==> src/rtl/ram_port_arbiter.sv <==
// rtl/ram_port_arbiter.sv - two-port sequencer/arbiter for a shared single-port nibble RAM
//
// Purpose:
//   Shares one 4-bit x 256 single-port RAM and its tristate data bus between
//   port A (CPU datapath) and port B (loader/debug). Each access runs
//   IDLE -> ACCESS -> [CAPTURE] -> DONE and ends with a one-cycle ack pulse.
//
// Configuration:
//   ARB_ROUND_ROBIN_EN - defined: on contention the port that was not granted
//                        last wins. Undefined: port A always wins contention.
//
// Ports:
//   clk, rst_n                 clock, asynchronous active-low reset
//   a_req/a_we/a_addr/a_wdata  port A request (held until a_ack)
//   a_ack, a_rdata             port A one-cycle ack, read data
//   b_*                        same set for port B
//   ram_addr, ram_we           registered RAM address and write enable
//   ram_wdata, ram_wdata_oe    write data and bus driver enable
//   ram_rdata                  shared data bus as seen by this block
//   busy                       high whenever the FSM is not IDLE

module ram_port_arbiter #(
  parameter int AW = 8,
  parameter int DW = 4
) (
  input  logic          clk,
  input  logic          rst_n,
  input  logic          a_req,
  input  logic          a_we,
  input  logic [AW-1:0] a_addr,
  input  logic [DW-1:0] a_wdata,
  output logic          a_ack,
  output logic [DW-1:0] a_rdata,
  input  logic          b_req,
  input  logic          b_we,
  input  logic [AW-1:0] b_addr,
  input  logic [DW-1:0] b_wdata,
  output logic          b_ack,
  output logic [DW-1:0] b_rdata,
  output logic [AW-1:0] ram_addr,
  output logic          ram_we,
  output logic [DW-1:0] ram_wdata,
  output logic          ram_wdata_oe,
  input  logic [DW-1:0] ram_rdata,
  output logic          busy
);

  typedef enum logic [1:0] {
    IDLE    = 2'd0,
    ACCESS  = 2'd1,
    CAPTURE = 2'd2,
    DONE    = 2'd3
  } state_t;

  localparam logic GNT_A = 1'b0;
  localparam logic GNT_B = 1'b1;

  state_t        r_state;
  logic          r_grant;
  logic          r_last_grant;
  logic [AW-1:0] r_ram_addr;
  logic          r_ram_we;
  logic [DW-1:0] r_ram_wdata;
  logic          r_ram_wdata_oe;
  logic          r_a_ack;
  logic          r_b_ack;
  logic [DW-1:0] r_a_rdata;
  logic [DW-1:0] r_b_rdata;
  logic [DW-1:0] r_capture;
  logic          w_win_b;

  // Winner selection; only consumed in IDLE.
  always_comb begin
    w_win_b = 1'b0;
    if (a_req && b_req) begin
`ifdef ARB_ROUND_ROBIN_EN
      w_win_b = (r_last_grant == GNT_A);
`else
      // Fixed priority: A wins; the grant history is tracked but ignored.
      w_win_b = 1'b0 & r_last_grant;
`endif
    end else begin
      w_win_b = b_req;
    end
  end

  always_ff @(posedge clk or negedge rst_n) begin
    if (!rst_n) begin
      r_state        <= IDLE;
      r_grant        <= GNT_A;
      r_last_grant   <= GNT_B;   // so A wins the first contention
      r_ram_addr     <= '0;
      r_ram_we       <= 1'b0;
      r_ram_wdata    <= '0;
      r_ram_wdata_oe <= 1'b0;
      r_a_ack        <= 1'b0;
      r_b_ack        <= 1'b0;
      r_a_rdata      <= '0;
      r_b_rdata      <= '0;
    end else begin
      case (r_state)
        IDLE: begin
          if (a_req || b_req) begin
            r_state        <= ACCESS;
            r_grant        <= w_win_b;
            r_last_grant   <= w_win_b;
            r_ram_addr     <= w_win_b ? b_addr  : a_addr;
            r_ram_wdata    <= w_win_b ? b_wdata : a_wdata;
            r_ram_we       <= w_win_b ? b_we    : a_we;
            r_ram_wdata_oe <= w_win_b ? b_we    : a_we;
          end
        end
        ACCESS: begin
          if (r_ram_we) begin
            // RAM wrote at the mid-cycle negedge; release we and the bus
            // driver on the same edge so the driver never outlives we.
            r_ram_we       <= 1'b0;
            r_ram_wdata_oe <= 1'b0;
            r_a_ack        <= (r_grant == GNT_A);
            r_b_ack        <= (r_grant == GNT_B);
            r_state        <= DONE;
          end else begin
            r_state <= CAPTURE;
          end
        end
        CAPTURE: begin
          // r_capture was loaded at the negedge inside this cycle.
          r_a_ack <= (r_grant == GNT_A);
          r_b_ack <= (r_grant == GNT_B);
          if (r_grant == GNT_A) r_a_rdata <= r_capture;
          else                  r_b_rdata <= r_capture;
          r_state <= DONE;
        end
        DONE: begin
          r_a_ack <= 1'b0;
          r_b_ack <= 1'b0;
          r_state <= IDLE;
        end
        default: r_state <= IDLE;
      endcase
    end
  end

  // The RAM only drives the bus while clk is high, so read data is taken
  // on the falling edge of the CAPTURE cycle.
  always_ff @(negedge clk or negedge rst_n) begin
    if (!rst_n) begin
      r_capture <= '0;
    end else if (r_state == CAPTURE) begin
      r_capture <= ram_rdata;
    end
  end

  assign a_ack        = r_a_ack;
  assign b_ack        = r_b_ack;
  assign a_rdata      = r_a_rdata;
  assign b_rdata      = r_b_rdata;
  assign ram_addr     = r_ram_addr;
  assign ram_we       = r_ram_we;
  assign ram_wdata    = r_ram_wdata;
  assign ram_wdata_oe = r_ram_wdata_oe;
  assign busy         = (r_state != IDLE);

endmodule
==> config.mk <==
export PLATFORM = ihp-sg13g2
export DESIGN_NAME = ram_port_arbiter
export DESIGN_NICKNAME = d
export VERILOG_FILES = /design/src/rtl/ram_port_arbiter.sv
export SDC_FILE = /design/constraint.sdc
export NUM_CORES = 1
export LEC_CHECK = 0
export BUFFER_PORTS_ARGS = -buffer_cell sg13g2_buf_1
export CORE_MARGIN = 22
export CORE_UTILIZATION = 30
export DETAILED_ROUTE_END_ITERATION = 16
export MAX_ROUTING_LAYER = Metal4
export SYNTH_ARGS = -nofsm -noshare
export SYNTH_HDL_FRONTEND = slang
export SYNTH_SLANG_ARGS = --single-unit
==> constraint.sdc <==
create_clock -name clk -period 1.1 [get_ports clk]
set_clock_uncertainty 0.2 [all_clocks]
set_input_delay 0.055 -clock clk [delete_from_list [all_inputs] [get_ports clk]]
set_output_delay 0.055 -clock clk [all_outputs]
set_load 0.1 [all_outputs]
==> results of run 1 <==
[worst register-to-register path, stage delays in order (launching register included)]
cell	delay (ps)
dfrbpq_2	190
nor2b_2	160
mux2_2	210
[power breakdown]
| group | internal (mW) | total [mW] | switching, mW |
|---|---|---|---|
| Sequential | 2.33 | 2.54 | 0.204 |
| Combinational | 1.02 | 3.08 | 2.06 |
| Clock | 0.374 | 0.676 | 0.302 |
[layout by cell type (no fill, tap or decap)]
| cell type | instances |
|---|---|
| buf_1 | 60 |
| mux2_1 | 32 |
| dlygate4sd3_1 | 29 |
| dfrbpq_1 | 25 |
| buf_2 | 25 |
| inv_1 | 9 |
| buf_4 | 9 |
| dfrbpq_2 | 6 |
| mux2_2 | 5 |
| a22oi_1 | 4 |
| o21ai_1 | 4 |
| nand2_1 | 4 |
| buf_8 | 4 |
| nand2b_1 | 3 |
| nor2b_2 | 2 |
| nor2_2 | 2 |
| nor3_1 | 2 |
| a21o_1 | 2 |
| inv_4 | 1 |
| and2_1 | 1 |
| and2_2 | 1 |
| nand2_2 | 1 |
| nor2_1 | 1 |
| nand3b_1 | 1 |
| nor2b_1 | 1 |
| xor2_1 | 1 |
[logic make-up after synthesis]
group,share of synthesized area [%]
mux,25.5
flops,56.9
simple gates,6.73
buf+inv,6.39
compound gates,3.94
xor+xnor,0.544
[through the flow]
| step | hold WS [ps] | worst slack (ps) |
|---|---|---|
| after floorplan | -66.3 | -418 |
| after detailed placement | 94.9 | -317 |
| after CTS | 13.3 | -341 |
| final | 27.6 | -330 |
| after global routing | 35.9 | -363 |
| after global placement | 92.0 | -296 |
[timing repair]
action	CTS	global route
setup buffers	4	1
gates resized for setup	4	4
pin swaps	0	0
endpoints found under the setup margin	25	28
hold endpoints to repair	15	0
hold buffers	29	0
[area by class of cell]
cell class                 instances  share of cell area [%]
clock buffer                      15                    4.43
clock inverter                     5                   0.692
inverter                           5                   0.831
multi-input combinational         67                    25.0
sequential                        31                    38.9
timing repair buffer             112                    30.2
[layer usage]
layer / track usage [%] / wire [microns] / share of wire (%) / vias to the layer above
Metal3: 6.54 / 2360 / 37 / 20
Metal4: 0.730 / 326 / 5.1 / 0
Metal2: 12.7 / 3650 / 58 / 541
Metal5: - / 0 / 0 / -
Metal1: - / - / - / 654
[state kept, by name, summed over array words and instances (netlist names)]
signal / flops
ram_wdata_oe: 1
b_ack: 1
a_rdata: 4
ram_wdata: 4
r_capture: 4
ram_we: 1
r_state: 2
b_rdata: 4
a_ack: 1
r_grant: 1
ram_addr: 8
[path summary, 6_finish.rpt]
kind	slack, ps	to	cells after the start
hold / removal	30	a_rdata[1]$_DFFE_PN0P_	2
setup reg to reg	-330	r_capture[1]$_DFFE_NN0P_	2
max in group asynchronous	200	r_capture[1]$_DFFE_NN0P_	1
hold reg to reg	100	ram_wdata_oe$_DFFE_PN0P_	2
min in group clk	30	ram_addr[2]$_DFFE_PN0P_	4
setup / recovery	-330	r_capture[1]$_DFFE_NN0P_	2
==> summary.md, run 1 <==
| Metric | Value |
|---|---|
| Outcome | finished with violations |
| Violated checks | negative setup slack |
| Fin. Hold Viols | 0 |
| Power consumption | 6.29 mW |
| Width of the die | 138 microns |
| Initial DRC count | 41 |
| First-pass GRT wire length | 9590 microns |
| Number of I/O pins | 59 |
| Post-Syn Instances | 109 |
| Unrepaired setup endpoints after global routing | true |
| Synth Warn # | 1 |
| 1st-pass router iterations | 4 |
| Max-Cap Viols | 0 |
| Final setup fails | 25 |
| Most common cell in the netlist | mux2_1 |
| Setup WS post-layout | -330 ps |
| Via count | 1215 |
| Required time worst endpoint | 440 ps |
| Top cells by area, synth | dfrbpq_1 (57%), mux2_1 (22%), mux2_2 (3.7%) |
| Cts bufs inserted | 9 |
| CP max-delay cell | mux2_2 |
| Hold Crit Class | primary input to asynchronous set/reset pin |
| Maximum clock path buffer count | 2 |
| Synth Area per Inst | 24.5 sq um |
| Slew Limit Fails | 0 |
| Post-DRT Antenna Nets | 0 |
| R2R Path Start | r_state[1]$_DFFE_PN0P_ |
| Worst setup path startpoint | r_state[1]$_DFFE_PN0P_ |
| Filler instances | 502 |
| CP Capture Type | flop |
| IO Port Bufs | 58 |
| Initial Util | 31.3% |
| WP data arrival | 770 ps |
| # nets final | 264 |
| Sequential area share after synthesis | 56.9% |
| Root Buffer | buf_4 |
| Wire per inst | 27.0 microns |
| Core Area | 8530 sq um |
| Ant diodes | 0 |
| WP buf/inv | 0 |
| Synthesized Nets | 143 |
| Pleak | 317 nW |
| Worst IR Drop VDD | 13.9 mV |
| Global route overflow | 0 |
| Post-synth cell types | 22 |
| PwrDens | 1600 nW/um^2 |
| Reg clk slew, reported paths | 40 ps |
| H-tree levels | 3 |
| GRT Util Overall | 6.63% |
| Cell area after synthesis | 2670 sq um |
| Die ar. | 19100 sq um |
| Max-fanout violation count | 0 |
| Most instantiated cells after synthesis | mux2_1 (32), dfrbpq_1 (31), inv_1 (6) |
| Register area | 1530 sq um |
| Multi-input gate area | 982 sq um |
| Via density | 5.17 |
| DRC viols | 0 |
| Share of layout cells above drive strength 1 | 23.8% |
| Gpl congestion | 0.664 |
| Row cnt | 24 |
| Worst skew pair latency | 220 ps |
| Cell family with most CP delay | multiplexers |
| Cell taking the most area after synthesis | dfrbpq_1 |
| Tap Count | 0 |
| Crit path largest cell delay | 210 ps |
| Worst-Margin Slew | 226 ps |
| CP Launch Type | flop |
| DPL Wire Length | 4470 microns |
| Crit-path max FO | 5 |
| Final Non-Filler Cells | 235 |
| Vias in the first global route | 1327 |
| Yosys reg bits | 31 |
| Setup TNS | -2970 ps |
| Slew headroom | 91.0% |
| Largest net degree at the start of global routing | 9 |
| Initial antenna violation count | 0 |
| Top cell type's share of synthesized area | 56.9% |
| Drt total wl | 6340 microns |
| Placed Instance Area | 3210 sq um |
| Ys flop type | dfrbpq_1 |
| CTS tree | built |
| Fin area | 3930 sq um |
| WS Path Type | flop to flop |
| Placed Cells incl. Taps | 183 |
| Core Util, Final | 46.1% |
| Area grow syn2layout | 47.3% |
| CP cell instances | nor2b_2 > mux2_2 |
| Die Ht | 138 microns |
| Sink Count | 31 |
No activity file was read; power rests on OpenSTA's default activity.
==> run 2, diff against run 1 <==
- CELL_PAD_IN_SITES_DETAIL_PLACEMENT: not set -> 1
- CELL_PAD_IN_SITES_GLOBAL_PLACEMENT: not set -> 1
- PLACE_DENSITY_LB_ADDON: not set -> 0.1
- SLEW_MARGIN: not set -> 20
- TNS_END_PERCENT: not set -> 1
==> run 2 against run 1 <==
Compared with the run above: the run still ends with negative setup slack unresolved; cell count decreased by 1.3%; non-clock buffer count decreased by 3; worst hold slack got worse by 5.3 ps; clock power increased by 1%; register-to-register slack about the same; first-iteration DRC count decreased by 29%; critical path type unchanged; largest power group unchanged; highest routed layer unchanged.
==> summary.md, run 2 (same netlist as run 1, synthesis figures left out) <==
| Metric | Value |
|---|---|
| Commonest non-fill, non-tap cell in the layout | buf_1 |
| Global route overflow | 0 |
| CTS tree | built |
| Violated checks | negative setup slack |
| Number of I/O pins | 59 |
| Core Util, Final | 45.4% |
| Slew headroom | 90.8% |
| R2R Path Start | r_state[1]$_DFFE_PN0P_ |
| DRC viols | 0 |
| Max-fanout violation count | 0 |
| Vias in the first global route | 1357 |
| Outcome | finished with violations |
| Highest-count cells in the layout ignoring fill and taps | buf_1 (58), mux2_1 (32), dlygate4sd3_1 (29) |
| Sink Count | 31 |
| Hold Crit Class | primary input to flop |
| Die ar. | 19100 sq um |
| Sequential Power Share | 40.5% |
| Pint | 3.69 mW |
| Width of the die | 138 microns |
| Wire per inst | 27.1 microns |
| Combinational share of power | 48.6% |
| Share of layout cells above drive strength 1 | 22.8% |
| Filler instances | 581 |
| Worst setup path startpoint | r_state[1]$_DFFE_PN0P_ |
| Maximum clock path buffer count | 2 |
| Final setup fails | 25 |
| Post-DRT Antenna Nets | 0 |
| Via density | 5.06 |
| Max reg flops | 8 |
| Root Buffer | buf_4 |
| Core Area | 8530 sq um |
| Crit-path max FO | 5 |
| IO Port Bufs | 58 |
| Tap Count | 0 |
| Cts bufs inserted | 9 |
| 1st-pass router iterations | 4 |
| Register area | 1530 sq um |
| Gpl congestion | 0.664 |
| WP data arrival | 770 ps |
| Fin Hold WS | 22.3 ps |
| Ant diodes | 0 |
| Die Ht | 138 microns |
| Slew Limit Fails | 0 |
| DPL Wire Length | 4730 microns |
| Sw Pwr | 2.55 mW |
| Via count | 1175 |
| Row cnt | 24 |
| Setup crit end | r_capture[0]$_DFFE_NN0P_ |
| Unrepaired setup endpoints after global routing | true |
| Required time worst endpoint | 450 ps |
| Multi-input gate area | 982 sq um |
| Reg2reg end | r_capture[0]$_DFFE_NN0P_ |
| GRT Util Overall | 6.60% |
| Initial DRC count | 29 |
| PwrDens | 1610 nW/um^2 |
| Switching share of power | 40.9% |
| Area grow syn2layout | 45.3% |
| Initial antenna violation count | 0 |
| Worst-Margin Slew | 230 ps |
| Power share of the clock group | 11.0% |
| Setup WS post-layout | -324 ps |
| Largest net degree at the start of global routing | 9 |
| # nets final | 261 |
| Drt total wl | 6280 microns |
| First-pass GRT wire length | 9530 microns |
| Worst skew pair latency | 220 ps |
| Fin. Hold Viols | 0 |
| WS Path Type | flop to flop |
| Number of cells on the worst reg-to-reg path | 2 |
| Hold path startpoint | a_req |
| Worst IR Drop VDD | 9.20 mV |
| Flop2flop setup slack | -320 ps |
| Initial Util | 31.3% |
| CP Launch Type | flop |
| Max-Cap Viols | 0 |
| H-tree levels | 3 |
| Pleak | 298 nW |
| CP Capture Type | flop |
| Reg clk slew, reported paths | 40 ps |
==> run 2: changes by cell type in the layout (fill, tap and decap cells not counted) <==
cell	change
dfrbpq_1	+1
dfrbpq_2	-1
inv_1	+1
inv_4	-1
buf_8	-2
buf_4	+1
buf_1	-2
==> run 2: cell type report <==
cell class / instances / share of cell area (%)
flip-flops and latches: 31 / 39.4
repair buffers: 109 / 29.4
multi-input cells: 67 / 25.3
clock buffers: 15 / 4.49
clock inverters: 5 / 0.702
inverters: 5 / 0.702
==> run 2: per-stage QoR <==
stage / instances / setup TNS, ps / setup WS [ps] / instance area [sq um] / power [mW]
global placement: 183 / -3090 / -300 / 3180 / 5.49
finish: 232 / -3030 / -324 / 3880 / 6.24
global route: 232 / -4480 / -351 / 3880 / 6.51
CTS: 232 / -3370 / -322 / 3870 / 6.30
detailed placement: 183 / -3220 / -312 / 3180 / 5.53
floorplan: 109 / -5590 / -418 / 2670 / 4.99
==> run 2: how the worst min path moves through the flow <==
stage                                          end  slack, ps  cells after the start
after CTS                 ram_wdata[2]$_DFFE_PN0P_         20                      4
after global routing      ram_wdata[2]$_DFFE_PN0P_         20                      4
after floorplan                r_grant$_DFFE_PN0P_        -70                      1
after detailed placement   ram_addr[1]$_DFFE_PN0P_        110                      1
after global placement    ram_wdata_oe$_DFFE_PN0P_         90                      2
final                      ram_addr[3]$_DFFE_PN0P_         20                      4
==> run 2: power groups by stage <==
stage          Sequential [mW]  Combinational, mW  Clock, mW
2_1_floorplan             3.97               1.01     0.0188
3_3_place_gp              2.52               2.95     0.0188
3_5_place_dp              2.54               2.98     0.0188
4_1_cts                   2.54               3.06      0.709
5_1_grt                   2.57               3.17      0.765
6_report                  2.52               3.03      0.684
==> run 2: metal layers <==
metal | vias to the layer above | global-route usage [%] | wire (microns)
Metal3 | 6 | 6.89 | 2410
Metal2 | 521 | 12.8 | 3850
Metal4 | 0 | 0 | 21
Metal5 | - | - | 0
Metal1 | 648 | - | -
==> run 2: what timing repair did <==
item                       4_1_cts  5_1_grt
setup buffers                    1        0
gates resized for setup          5        2
gates cloned                     0        0
hold buffers                    29        0
hold endpoints to repair        16        0
setup endpoints to repair       25       29
==> run 2: critical path, cell delays in order (launching register included) <==
cell and delay [ps]:
dfrbpq_2 180, nor2b_2 160, mux2_2 210
==> run 3, diff against run 2 <==
- CORE_UTILIZATION: 30 -> 35
==> run 3 against run 2 <==
Compared with the run above: the run still ends with negative setup slack unresolved; sequential share of layout area up 0.22 points; sequential cell count unchanged; via count down 1.8%; non-clock buffer count unchanged; setup slack worse by 31 ps; utilization up 7.9 points; sequential power about the same; clock power down 4.4%; final area down 0.56%; routed wire length up 1.9%.
==> summary.md, run 3 (same netlist as run 1, synthesis figures left out) <==
| Metric | Value |
|---|---|
| Outcome | finished with violations |
| Violated checks | negative setup slack |
| Crit path largest cell delay | 220 ps |
| PwrDens | 1610 nW/um^2 |
| CP max-delay cell | mux2_2 |
| Hold Crit Class | primary input to flop |
| Slew Limit Fails | 0 |
| Number of cells on the worst reg-to-reg path | 2 |
| Reg2reg end | r_capture[3]$_DFFE_NN0P_ |
| Hold depth | 4 |
| First-pass GRT wire length | 10000 microns |
| CTS tree | built |
| R2R Path Start | r_state[1]$_DFFE_PN0P_ |
| Die Ht | 131 microns |
| Drt total wl | 6410 microns |
| Maximum clock path buffer count | 2 |
| Power consumption | 6.22 mW |
| Max-fanout violation count | 0 |
| CP Launch Type | flop |
| Root Buffer | buf_4 |
| Row cnt | 22 |
| 1st-pass router iterations | 4 |
| Filler instances | 462 |
| Slew headroom | 89.9% |
| Final Non-Filler Cells | 229 |
| # nets final | 261 |
| Setup WS post-layout | -356 ps |
| IO Port Bufs | 58 |
| Initial Util | 36.9% |
| Max reg flops | 8 |
| CP cell instances | nor2b_2 > mux2_2 |
| Sink Count | 31 |
| Max-Cap Viols | 0 |
| Share of layout cells above drive strength 1 | 24.0% |
| Worst-Margin Slew | 253 ps |
| Cts bufs inserted | 9 |
| Gpl congestion | 0.683 |
| Post-DRT Antenna Nets | 0 |
| Flop2flop setup slack | -360 ps |
| CP Capture Type | flop |
| Placed Cells incl. Taps | 184 |
| Unrepaired setup endpoints after global routing | true |
| Number of I/O pins | 59 |
| Fin. Hold Viols | 0 |
| Reg clk slew, reported paths | 40 ps |
| Initial antenna violation count | 0 |
| Worst skew pair latency | 220 ps |
| WS Path Type | flop to flop |
| Hold path startpoint | b_req |
| WP data arrival | 800 ps |
| Area grow syn2layout | 44.5% |
| GRT Util Overall | 7.58% |
| Tap Count | 0 |
| Vias in the first global route | 1382 |
| Ant diodes | 0 |
| DRC viols | 0 |
| Width of the die | 131 microns |
| Commonest non-fill, non-tap cell in the layout | buf_1 |
| WHS Endpoint | r_state[0]$_DFFE_PN0P_ |
| Crit-path max FO | 6 |
| Via density | 5.04 |
| Die ar. | 17200 sq um |
| Initial DRC count | 28 |
| Worst IR Drop VDD | 25.6 mV |
| Largest net degree at the start of global routing | 9 |
| Required time worst endpoint | 440 ps |
| Core Area | 7220 sq um |
| Wire per inst | 28.0 microns |
| Setup TNS | -2760 ps |
| Via count | 1154 |
| DPL Wire Length | 4660 microns |
| Final setup fails | 24 |
| Global route overflow | 0 |
| Pleak | 221 nW |
| H-tree levels | 3 |
| Highest-count cells in the layout ignoring fill and taps | buf_1 (55), mux2_1 (32), dlygate4sd3_1 (28) |
-- run 3: changes by cell type in the layout (fill, tap and decap cells not counted) --
| cell | change |
|---|---|
| dlygate4sd3_1 | -1 |
| buf_2 | +1 |
| nor3_2 | +1 |
| buf_1 | -3 |
| nor3_1 | -1 |
-- run 3: how the worst max path moves through the flow --
stage | cells after the start | to | from | slack [ps]
after floorplan | 3 | r_capture[0]$_DFFE_NN0P_ | r_state[1]$_DFFE_PN0P_ | -420
after global routing | 2 | r_capture[3]$_DFFE_NN0P_ | r_state[1]$_DFFE_PN0P_ | -380
after global placement | 2 | r_capture[3]$_DFFE_NN0P_ | r_state[1]$_DFFE_PN0P_ | -320
final | 2 | r_capture[3]$_DFFE_NN0P_ | r_state[1]$_DFFE_PN0P_ | -360
after CTS | 2 | r_capture[3]$_DFFE_NN0P_ | r_state[1]$_DFFE_PN0P_ | -370
after detailed placement | 2 | r_capture[3]$_DFFE_NN0P_ | r_state[1]$_DFFE_PN0P_ | -350
-- run 3: per-layer routing --
metal	wire length [microns]	track usage [%]	share of wire, %	vias to the layer above
Metal1	-	-	-	644
Metal2	3810	14.4	59	504
Metal3	2550	8.18	40	6
Metal4	42	0	0.66	0
Metal5	0	-	0	-
-- run 3: timing repair --
item	4_1_cts	5_1_grt
hold buffers	28	0
gates resized for setup	4	4
endpoints found under the setup margin	25	27
hold endpoints to repair	15	0
setup buffers	1	0
-- run 3: area by class of cell --
| type | instances | area [sq um] | share of cell area, % |
|---|---|---|---|
| clock inverter | 5 | 27.2 | 0.706 |
| timing repair buffer | 109 | 1130 | 29.4 |
| inverter | 5 | 27.2 | 0.706 |
| sequential | 31 | 1530 | 39.6 |
| clock buffer | 12 | 152 | 3.95 |
| multi-input combinational | 67 | 989 | 25.6 |
-- run 3: power breakdown --
part | total, mW | internal [mW] | switching [mW]
registers | 2.54 | 2.33 | 0.214
logic | 3.02 | 0.978 | 2.04
clock network | 0.654 | 0.344 | 0.310
total | 6.22 | 3.65 | 2.57
-- run 3: critical path: cells and delay by family, from the launching register on --
family	cells	cell delay, ps
flip-flops	1	190
multiplexers	1	220
AND/OR/NAND/NOR	1	180
-- run 3: per-stage QoR --
step | instance area (sq um) | util, % | worst slack [ps] | hold slack [ps]
after CTS | 3840 | 53.2 | -365 | 3.63
after floorplan | 2670 | - | -418 | -66.3
after detailed placement | 3200 | 44.2 | -347 | 94.0
after global routing | 3860 | 53.4 | -381 | 7.79
final | 3860 | 53.4 | -356 | 5.29
after global placement | 3200 | 44.2 | -319 | 95.6
